### src/rtl/mem_access_ctrl_pkg.sv
// Shared widths and FSM encoding for the MEM-stage data-cache access controller.
package mem_access_ctrl_pkg;
  localparam int unsigned DATA_W = 16;
  localparam int unsigned ADDR_W = 16;

  typedef enum logic [0:0] {
    IDLE = 1'b0,
    WAIT = 1'b1
  } state_t;
endpackage

### src/rtl/mem_access_ctrl_sat_counter16.sv
// 16-bit saturating event counter, cleared asynchronously by an active-high reset.
module sat_counter16 (
  input  logic        i_clk,
  input  logic        i_rst,
  input  logic        i_inc,
  output logic [15:0] o_count
);
  always_ff @(posedge i_clk or posedge i_rst) begin
    if (i_rst) begin
      o_count <= '0;
    end else if (i_inc && (o_count != '1)) begin
      o_count <= o_count + 16'd1;
    end
  end
endmodule

### src/rtl/mem_access_ctrl.sv
// MEM-stage data-cache access controller: issues loads/stores, stalls the pipeline on misses.
module mem_access_ctrl
  import mem_access_ctrl_pkg::*;
(
  input  logic              clk,
  input  logic              rst_n,
  input  logic              valid_in,
  input  logic              mem_read_in,
  input  logic              mem_write_in,
  input  logic [ADDR_W-1:0] addr_in,
  input  logic [DATA_W-1:0] wdata_in,
  output logic              dc_req,
  output logic              dc_we,
  output logic [ADDR_W-1:0] dc_addr,
  output logic [DATA_W-1:0] dc_wdata,
  input  logic              dc_ready,
  input  logic [DATA_W-1:0] dc_rdata,
  output logic              stall_out,
  output logic [DATA_W-1:0] rdata_out,
  output logic              rdata_valid,
  output logic [15:0]       miss_cnt,
  output logic              err
);
  state_t            r_state;
  state_t            w_next;
  logic [ADDR_W-1:0] r_addr;
  logic [DATA_W-1:0] r_wdata;
  logic              r_we;
  logic              w_access;
  logic              w_illegal;
  logic              w_miss;
  logic              w_rd_done;

  assign w_access  = valid_in & (mem_read_in ^ mem_write_in);
  assign w_illegal = valid_in & mem_read_in & mem_write_in;

  // rst_n is active-high; the combinational cache-side outputs are forced quiet while it is held.
  always_comb begin
    w_next    = r_state;
    dc_req    = '0;
    dc_we     = '0;
    dc_addr   = r_addr;
    dc_wdata  = r_wdata;
    stall_out = '0;
    w_miss    = '0;
    w_rd_done = '0;
    if (!rst_n) begin
      case (r_state)
        IDLE: begin
          if (w_access) begin
            dc_req    = '1;
            dc_we     = mem_write_in;
            dc_addr   = addr_in;
            dc_wdata  = wdata_in;
            stall_out = ~dc_ready;
            w_miss    = ~dc_ready;
            w_rd_done = dc_ready & mem_read_in;
            if (!dc_ready) w_next = WAIT;
          end
        end
        WAIT: begin
          dc_req    = '1;
          dc_we     = r_we;
          stall_out = ~dc_ready;
          w_rd_done = dc_ready & ~r_we;
          if (dc_ready) w_next = IDLE;
        end
        default: w_next = IDLE;
      endcase
    end
  end

  always_ff @(posedge clk or posedge rst_n) begin
    if (rst_n) begin
      r_state     <= IDLE;
      r_addr      <= '0;
      r_wdata     <= '0;
      r_we        <= '0;
      rdata_out   <= '0;
      rdata_valid <= '0;
      err         <= '0;
    end else begin
      r_state     <= w_next;
      rdata_valid <= w_rd_done;
      if (w_miss) begin
        r_addr  <= addr_in;
        r_wdata <= wdata_in;
        r_we    <= mem_write_in;
      end
      if (w_rd_done) rdata_out <= dc_rdata;
      if ((r_state == IDLE) && w_illegal) err <= '1;
    end
  end

  sat_counter16 u_miss_cnt (
    .i_clk   (clk),
    .i_rst   (rst_n),
    .i_inc   (w_miss),
    .o_count (miss_cnt)
  );
endmodule

### config.mk
export PLATFORM = ihp-sg13g2
export DESIGN_NAME = mem_access_ctrl
export DESIGN_NICKNAME = d
export VERILOG_FILES = /design/src/rtl/mem_access_ctrl_pkg.sv /design/src/rtl/mem_access_ctrl_sat_counter16.sv /design/src/rtl/mem_access_ctrl.sv
export SDC_FILE = /design/constraint.sdc
export NUM_CORES = 1
export LEC_CHECK = 0
export BUFFER_PORTS_ARGS = -buffer_cell sg13g2_buf_2
export CAP_MARGIN = 20
export CORE_UTILIZATION = 50
export DETAILED_ROUTE_END_ITERATION = 8
export MAX_ROUTING_LAYER = Metal4
export PLACE_DENSITY = 0.83
export SETUP_SLACK_MARGIN = 0.15
export SYNTH_ARGS = -nofsm -noshare
export SYNTH_HDL_FRONTEND = slang
export SYNTH_SLANG_ARGS = --single-unit
### constraint.sdc
create_clock -name clk -period 2.4 [get_ports clk]
set_clock_uncertainty 0.1 [all_clocks]
set_input_delay 0.24 -clock clk [delete_from_list [all_inputs] [get_ports clk]]
set_output_delay 0.24 -clock clk [all_outputs]
set_load 0.005 [all_outputs]
==> results of run 1 <==
==> kinds of logic (layout without fill, tap and decap cells) <==
kind of cell / Yosys count / count (layout) / synth area share (%)
AND/OR/NAND/NOR: 43 / 43 / 7.54
flip-flops: 68 / 68 / 57.9
buffers and inverters: 18 / 226 / 2.52
AO/OA/AOI/OAI: 14 / 14 / 2.43
XOR/XNOR: 10 / 10 / 2.52
multiplexers: 85 / 85 / 27.1
==> state kept, by name (all words and copies together) (netlist names) <==
| register | count |
|---|---|
| r_we | 1 |
| r_addr | 16 |
| rdata_out | 16 |
| u_miss_cnt.o_count | 16 |
| r_wdata | 16 |
| rdata_valid | 1 |
| err | 1 |
| r_state | 1 |
==> area by class of cell <==
type	instances	area share [%]
sequential	68	41.2
timing repair buffer	191	24.7
clock inverter	12	0.807
inverter	6	0.403
clock buffer	17	4.84
multi-input combinational	152	28.1
==> layer usage <==
metal | vias up | share of wire (%) | global-route usage, %
Metal3 | 26 | 39 | 11.5
Metal2 | 1195 | 60 | 21.9
Metal1 | 1319 | - | -
Metal4 | 0 | 1.3 | 0
Metal5 | - | 0 | -
==> Yosys cell counts, types with 4 or more instances <==
cell | count | area, um2
a21oi_1 | 7 | 63.5
buf_1 | 6 | 43.5
buf_2 | 5 | 45.4
dfrbpq_1 | 68 | 3330
inv_1 | 6 | 32.7
mux2_1 | 77 | 1400
mux2_2 | 8 | 160
nand2_1 | 10 | 72.6
nand3_1 | 4 | 36.3
nor4_1 | 11 | 120
o21ai_1 | 4 | 36.3
xor2_1 | 7 | 102
==> worst max-delay path by stage <==
stage / from / to / slack, ns / depth (start not counted)
2_1_floorplan: rst_n / err / 0.48 / 2
3_3_place_gp: rst_n / u_miss_cnt.o_count[4] / 0.76 / 6
3_5_place_dp: mem_write_in / u_miss_cnt.o_count[4] / 0.60 / 6
4_1_cts: r_state / dc_wdata[11] / 0.46 / 5
5_1_grt: mem_read_in / dc_wdata[3] / 0.19 / 7
6_report: mem_read_in / dc_wdata[11] / 0.28 / 7
==> metrics by stage <==
step	util, %	setup slack, ns	std cells	hold WS (ns)	power (W)
after floorplan	-	0.485	238	0.167	0.00233
after global placement	61.5	0.764	374	0.183	0.00264
after detailed placement	61.5	0.605	374	0.176	0.00266
after CTS	68.0	0.465	420	0.00105	0.00351
after global routing	71.8	0.190	446	0.00195	0.00367
final	71.8	0.285	446	0.0180	0.00352
==> repair_timing <==
item / CTS / global route
hold endpoints to repair: 17 / 26
setup buffers: 0 / 0
hold buffers: 17 / 26
==> power by group through the flow <==
stage	combinational (W)	sequential [W]	clock, W
2_1_floorplan	0.000314	0.00201	0
3_3_place_gp	0.000611	0.00203	0
3_5_place_dp	0.000623	0.00203	0
4_1_cts	0.000647	0.00202	0.000838
5_1_grt	0.000732	0.00205	0.000892
6_report	0.000672	0.00203	0.000825
==> layout by cell type, fill, tap and decap left out, types with 4 or more instances in the layout <==
cell type,n
buf_2,122
nor4_1,11
mux2_2,8
a21oi_1,7
buf_8,16
xor2_1,7
dfrbpq_1,68
dlygate4sd3_1,43
o21ai_1,4
mux2_1,77
inv_1,18
buf_1,26
nand2_1,10
nand3_1,4
==> results.md, run 1 <==
- Row count: 28
- LEAKAGE: 274 nW
- Switching power: 0.000658 W
- CTS max path bufs: 2
- Initial Util: 51.0%
- Pint: 0.00287 W
- Cts bufs inserted: 17
- Rel. slew slack: 77.1%
- WP data arrival: 1.78 ns
- Die area: 20200 um2
- CORE AREA: 11300 um2
- Multi-input gate area: 2280 um2
- Setup-failing EPs final: 0
- Post-placement cell area: 6930 um2
- Synthesized area per cell: 24.2 um2
- Main flop type after synthesis: dfrbpq_1
- Filler instances: 461
- Vias in the first global route: 2616
- Skew-Pair Late Insertion Delay: 0.33 ns
- H-tree Lvls: 4
- DRT Pass-1 Iters: 5
- DR iter-0 viols: 120
- Worst Reg-to-Reg Cells: 5
- Cell area after layout: 8090 um2
- Worst r2r src: r_state
- Slowest cell on the critical path: dlygate4sd3_1
- Worst-path clk slew: 0.03 ns
- Violated checks: max-fanout violations
- Routed wire per std cell: 28.3 um
- Sequential element share of the synthesized area: 57.9%
- RSZ-0062 raised after global routing: false
- Hold Vio Cnt, Final: 0
- R2R Setup Slk: 0.72 ns
- Syn Nets: 292
- Detailed Place HPWL: 9.00 mm
- Hold Crit Endpoint: r_addr[12]
- Worst hold stages: 2
- HP Class: in2reg
- CP peak stage delay: 0.38 ns
- Cell chain of the critical path: dlygate4sd3_1 > buf_2 > xnor2_1 > nor3_2 > buf_1 > mux2_1 > buf_2
- Port Buffers: 122
- Critical path class: in2out
- I/O pin count: 123
- Post-CTS Resized: 0
- Overflow after GRT: 0
- Tightest Pin Transition: 0.575 ns
- Total number of vias: 2540
- Outcome: finished with violations
- Tapcell count: 0
- WL Metal3: 4.92 mm
- Cell Area, Synth: 5750 um2
- Power Density: 435 nW/um2
- Initial antenna violation count: 0
- Pins over their slew limit: 0
- Switching part of the total: 18.7%
- Total GRT Usage: 11.1%
- Reg2Reg Capture Point: u_miss_cnt.o_count[4]
- First-pass GRT wire length: 17.6 mm
- N_diodes: 0
- DRC viols: 0
- Area Growth Syn to Fin: 40.7%
- Hold wc startpoint: addr_in[12]
- DRT Metal2 WL: 7.55 mm
- Comb power frac: 19.1%
- CP required: 2.06 ns
- Setup TNS: 0 ns
- CP most frequent cell: buf_2
- TritonCTS clock tree: done
- CP Capture Type: output pin
- Gpl congestion: 0.641
- Post-synthesis cell type count: 27
- Clock Tree Root: buf_4
- Nets: 490
- Flops & latches, synth: 68
- Clock share of power: 23.4%
- Antenna-violating nets left: 0
- Chip width: 142 um
- CTS Sinks: 68
- Warnings, synthesis: 1
- CP Max Fanout: 8
- Post-route minimum period: 2.12 ns
- Startpoint Class: primary input
- Vias/cell: 5.70
- Largest net degree at the start of global routing: 17
- Sequential power share: 57.5%
- Metal4 routed WL: 164 um
- CP Buf/Inv Count: 4
- Post-route clock period utilization: 88.1%
- Flip-flop and latch area: 3330 um2
- Die height: 142 um
- CP top delay family: buffers and inverters
- Post-Syn Instances: 238
- Peak VDD IR: 4.72 mV
- Achievable frequency: 473 MHz
- Fraction of layout cells with a size suffix above 1: 33.6%
- Max-fanout violation count: 1
- # Max-Cap Violations: 0
- DRT Wirelength: 12.6 mm
Power figures use the tool's default switching activity.
==> run 2: changes to the inputs <==
Settings changed: ABC_AREA set to 1.
==> run 2 against run 1 <==
  * The flow still finishes with violations (max-fanout violations)
  * Count of clock-buffer cells in the layout stayed put
  * Total power is 1.6% lower
  * Global-route usage grew 0.71 points
  * Combinational power is 4.6% lower
  * Routed wire length increased by 6.9%
  * Fmax is 4.5% higher
  * Utilization increased by 2.4 points
  * Register-to-register slack lost 0.09 ns
  * Worst setup slack improved by 0.091 ns
  * Synthesized cell count is 46% higher
  * Clock power is 2% higher
  * Largest power group unchanged
==> results.md, run 2 <==
- Violated checks: max-fanout violations (unchanged)
- Slowest cell on the critical path: dfrbpq_1 (was dlygate4sd3_1)
- WP data arrival: 1.68 ns (was 1.78 ns)
- Power Density: 430 nW/um2 (was 435 nW/um2)
- Antenna-violating nets left: 0 (unchanged)
- TritonCTS clock tree: done (unchanged)
- DRT Wirelength: 13.5 mm (was 12.6 mm)
- Most common cell after layout, fill and taps aside: buf_2 (unchanged)
- Achievable frequency: 494 MHz (was 473 MHz)
- Tapcell count: 0 (unchanged)
- CP required: 2.06 ns (about the same)
- LEAKAGE: 245 nW (was 274 nW)
- Cell area after layout: 8070 um2 (was 8090 um2)
- DR iter-0 viols: 179 (was 120)
- Warnings, synthesis: 1 (unchanged)
- Chip width: 142 um (about the same)
- Die height: 142 um (about the same)
- H-tree Lvls: 4 (unchanged)
- Most frequent cells in the layout: buf_2 (123), dfrbpq_1 (68), inv_1 (61), nor2_1 (61), a21oi_1 (47) (was buf_2 (122), mux2_1 (77), dfrbpq_1 (68))
- Synth cell count leaders: dfrbpq_1 (68), nor2_1 (61), inv_1 (50) (was mux2_1 (77), dfrbpq_1 (68), nor4_1 (11))
- Setup TNS: 0 ns (unchanged)
- Peak VDD IR: 7.26 mV (was 4.72 mV)
- Sequential element share of the synthesized area: 58.2% (was 57.9%)
- Flops & latches, synth: 68 (unchanged)
- Multi-input gate area: 2000 um2 (was 2280 um2)
- Fraction of layout cells with a size suffix above 1: 26.6% (was 33.6%)
- Skew-Pair Late Insertion Delay: 0.33 ns (about the same)
- Critical path class: reg2out (was in2out)
- N_diodes: 0 (unchanged)
- Post-route clock period utilization: 84.3% (was 88.1%)
- Total stage count of the critical path: 8 (was 7)
- First-pass GRT wire length: 19.3 mm (was 17.6 mm)
- CP most frequent cell: buf_1 (was buf_2)
- Nets: 601 (was 490)
- I/O pin count: 123 (unchanged)
- Post-route minimum period: 2.02 ns (was 2.12 ns)
- Pins over their slew limit: 0 (unchanged)
- Flip-flop and latch area: 3330 um2 (unchanged)
- Top-count cell post-synth: dfrbpq_1 (was mux2_1)
- Overflow after GRT: 0 (unchanged)
- CP Buf/Inv Count: 5 (was 4)
- Syn Nets: 402 (was 292)
- Routed wire per std cell: 24.3 um (was 28.3 um)
- CTS max path bufs: 2 (unchanged)
- Setup-failing EPs final: 0 (unchanged)
- Tightest Pin Transition: 0.281 ns (was 0.575 ns)
- Cell chain of the critical path: nor2_1 > buf_1 > buf_1 > buf_1 > buf_1 > nor2_1 > a21oi_1 > buf_2 (was dlygate4sd3_1 > buf_2 > xnor2_1 > nor3_2 > buf_1 > mux2_1 > buf_2)
- Detailed Place HPWL: 9.77 mm (was 9.00 mm)
- Total GRT Usage: 11.9% (was 11.1%)
- CORE AREA: 10900 um2 (was 11300 um2)
- Clock Tree Root: buf_4 (unchanged)
- CTS Sinks: 68 (unchanged)
- Total number of vias: 3059 (was 2540)
- Die area: 20200 um2 (about the same)
- Port Buffers: 122 (unchanged)
- Cell Area, Synth: 5730 um2 (was 5750 um2)
- HP Class: in2reg (unchanged)
- Synthesized area per cell: 16.5 um2 (was 24.2 um2)
- Final Util: 74.2% (was 71.8%)
- Max-fanout violation count: 1 (unchanged)
- CP Max Fanout: 8 (unchanged)
- Main flop type after synthesis: dfrbpq_1 (unchanged)
- Outcome: finished with violations (unchanged)
- DRT Pass-1 Iters: 4 (was 5)
- Hold Vio Cnt, Final: 0 (unchanged)
- Area Growth Syn to Fin: 40.9% (was 40.7%)
- Vias in the first global route: 3024 (was 2616)
- # Max-Cap Violations: 0 (unchanged)
- CP peak stage delay: 0.21 ns (was 0.38 ns)
- Gpl congestion: 0.651 (was 0.641)
- RSZ-0062 raised after global routing: false (unchanged)
- Row count: 27 (was 28)
- Post-placement cell area: 6970 um2 (was 6930 um2)
- Post-CTS Resized: 0 (unchanged)
- Post-synthesis cell type count: 20 (was 27)
- Worst hold stages: 3 (was 2)
- Post-Syn Instances: 348 (was 238)
- CP top delay family: buffers and inverters (unchanged)
- DRC viols: 0 (unchanged)
- Cts bufs inserted: 17 (unchanged)
- Rel. slew slack: 88.8% (was 77.1%)
- Filler instances: 449 (was 461)
- Cell taking the most area after synthesis: dfrbpq_1 (unchanged)
- Largest net degree at the start of global routing: 17 (unchanged)
- CP Capture Type: output pin (unchanged)
- Initial antenna violation count: 0 (unchanged)
- Worst Reg-to-Reg Cells: 10 (was 5)
- Hold WS: 0.00484 ns (was 0.0180 ns)
- Vias/cell: 5.49 (was 5.70)
- Initial Util: 52.7% (was 51.0%)
- Worst-path clk slew: 0.03 ns (about the same)
- Top-area cell type share of the netlist area: 58.2% (was 57.9%)
- Synth area leaders: dfrbpq_1 (58%), nor2_1 (7.7%), a21oi_1 (7.4%), mux2_1 (5.1%), inv_1 (4.8%) (was dfrbpq_1 (58%), mux2_1 (24%), mux2_2 (2.8%), nor4_1 (2.1%), xor2_1 (1.8%))
- Startpoint Class: flop (was primary input)
-- run 2: through the flow --
| step | std cells | total power, W | setup slack [ns] |
|---|---|---|---|
| floorplan | 348 | 0.00225 | 0.449 |
| global placement | 489 | 0.00255 | 0.551 |
| detailed placement | 489 | 0.00259 | 0.437 |
| CTS | 546 | 0.00345 | 0.398 |
| global route | 557 | 0.00362 | 0.202 |
| finish | 557 | 0.00347 | 0.376 |
-- run 2: layout make-up --
class / count / area share [%]
clock inverter: 12 / 0.810
sequential: 68 / 41.3
inverter: 50 / 3.40
timing repair buffer: 197 / 24.9
multi-input combinational: 213 / 24.8
clock buffer: 17 / 4.86
-- run 2: per-layer routing --
layer | wire length [um] | track usage [%] | vias up
Metal3 | 4790 | 11.6 | 86
Metal2 | 8110 | 24.0 | 1396
Metal5 | 0 | - | -
Metal1 | - | - | 1577
Metal4 | 610 | 0 | 0
-- run 2: cell families after synthesis --
group | share of synthesized area (%)
and+or+nand+nor | 15.8
AOI/OAI and AO/OA | 11.7
DFF | 58.2
buffers and inverters | 6.94
muxes | 5.07
xor gates and xnor gates | 2.28
-- run 2: worst min-delay path, delay by kind of cell --
family                 cells  cell delay, ns
buffers and inverters      2            0.10
AO/OA/AOI/OAI              1            0.06
-- run 2: repair_timing --
| item | in CTS | in global routing |
|---|---|---|
| setup buffers | 0 | 0 |
| hold endpoints to repair | 28 | 11 |
| hold buffers | 28 | 11 |
| setup endpoints to repair | 0 | 0 |
-- run 2: path summary, 6_finish.rpt --
kind                                     endpoint  slack [ns]                  start
max in group asynchronous   u_miss_cnt.o_count[3]        1.28                  rst_n
max reg2reg                u_miss_cnt.o_count[11]        0.63  u_miss_cnt.o_count[0]
min reg2reg                 u_miss_cnt.o_count[6]        0.19  u_miss_cnt.o_count[6]
min                                     r_addr[0]       0.005             addr_in[0]
max                                   dc_wdata[8]        0.38                r_state
min in group asynchronous              r_addr[13]        0.23                  rst_n
-- run 2: report_power, final --
| part | internal (W) | switching (W) |
|---|---|---|
| clock | 0.000516 | 0.000324 |
| sequential | 0.00188 | 0.000104 |
| combinational | 0.000347 | 0.000293 |
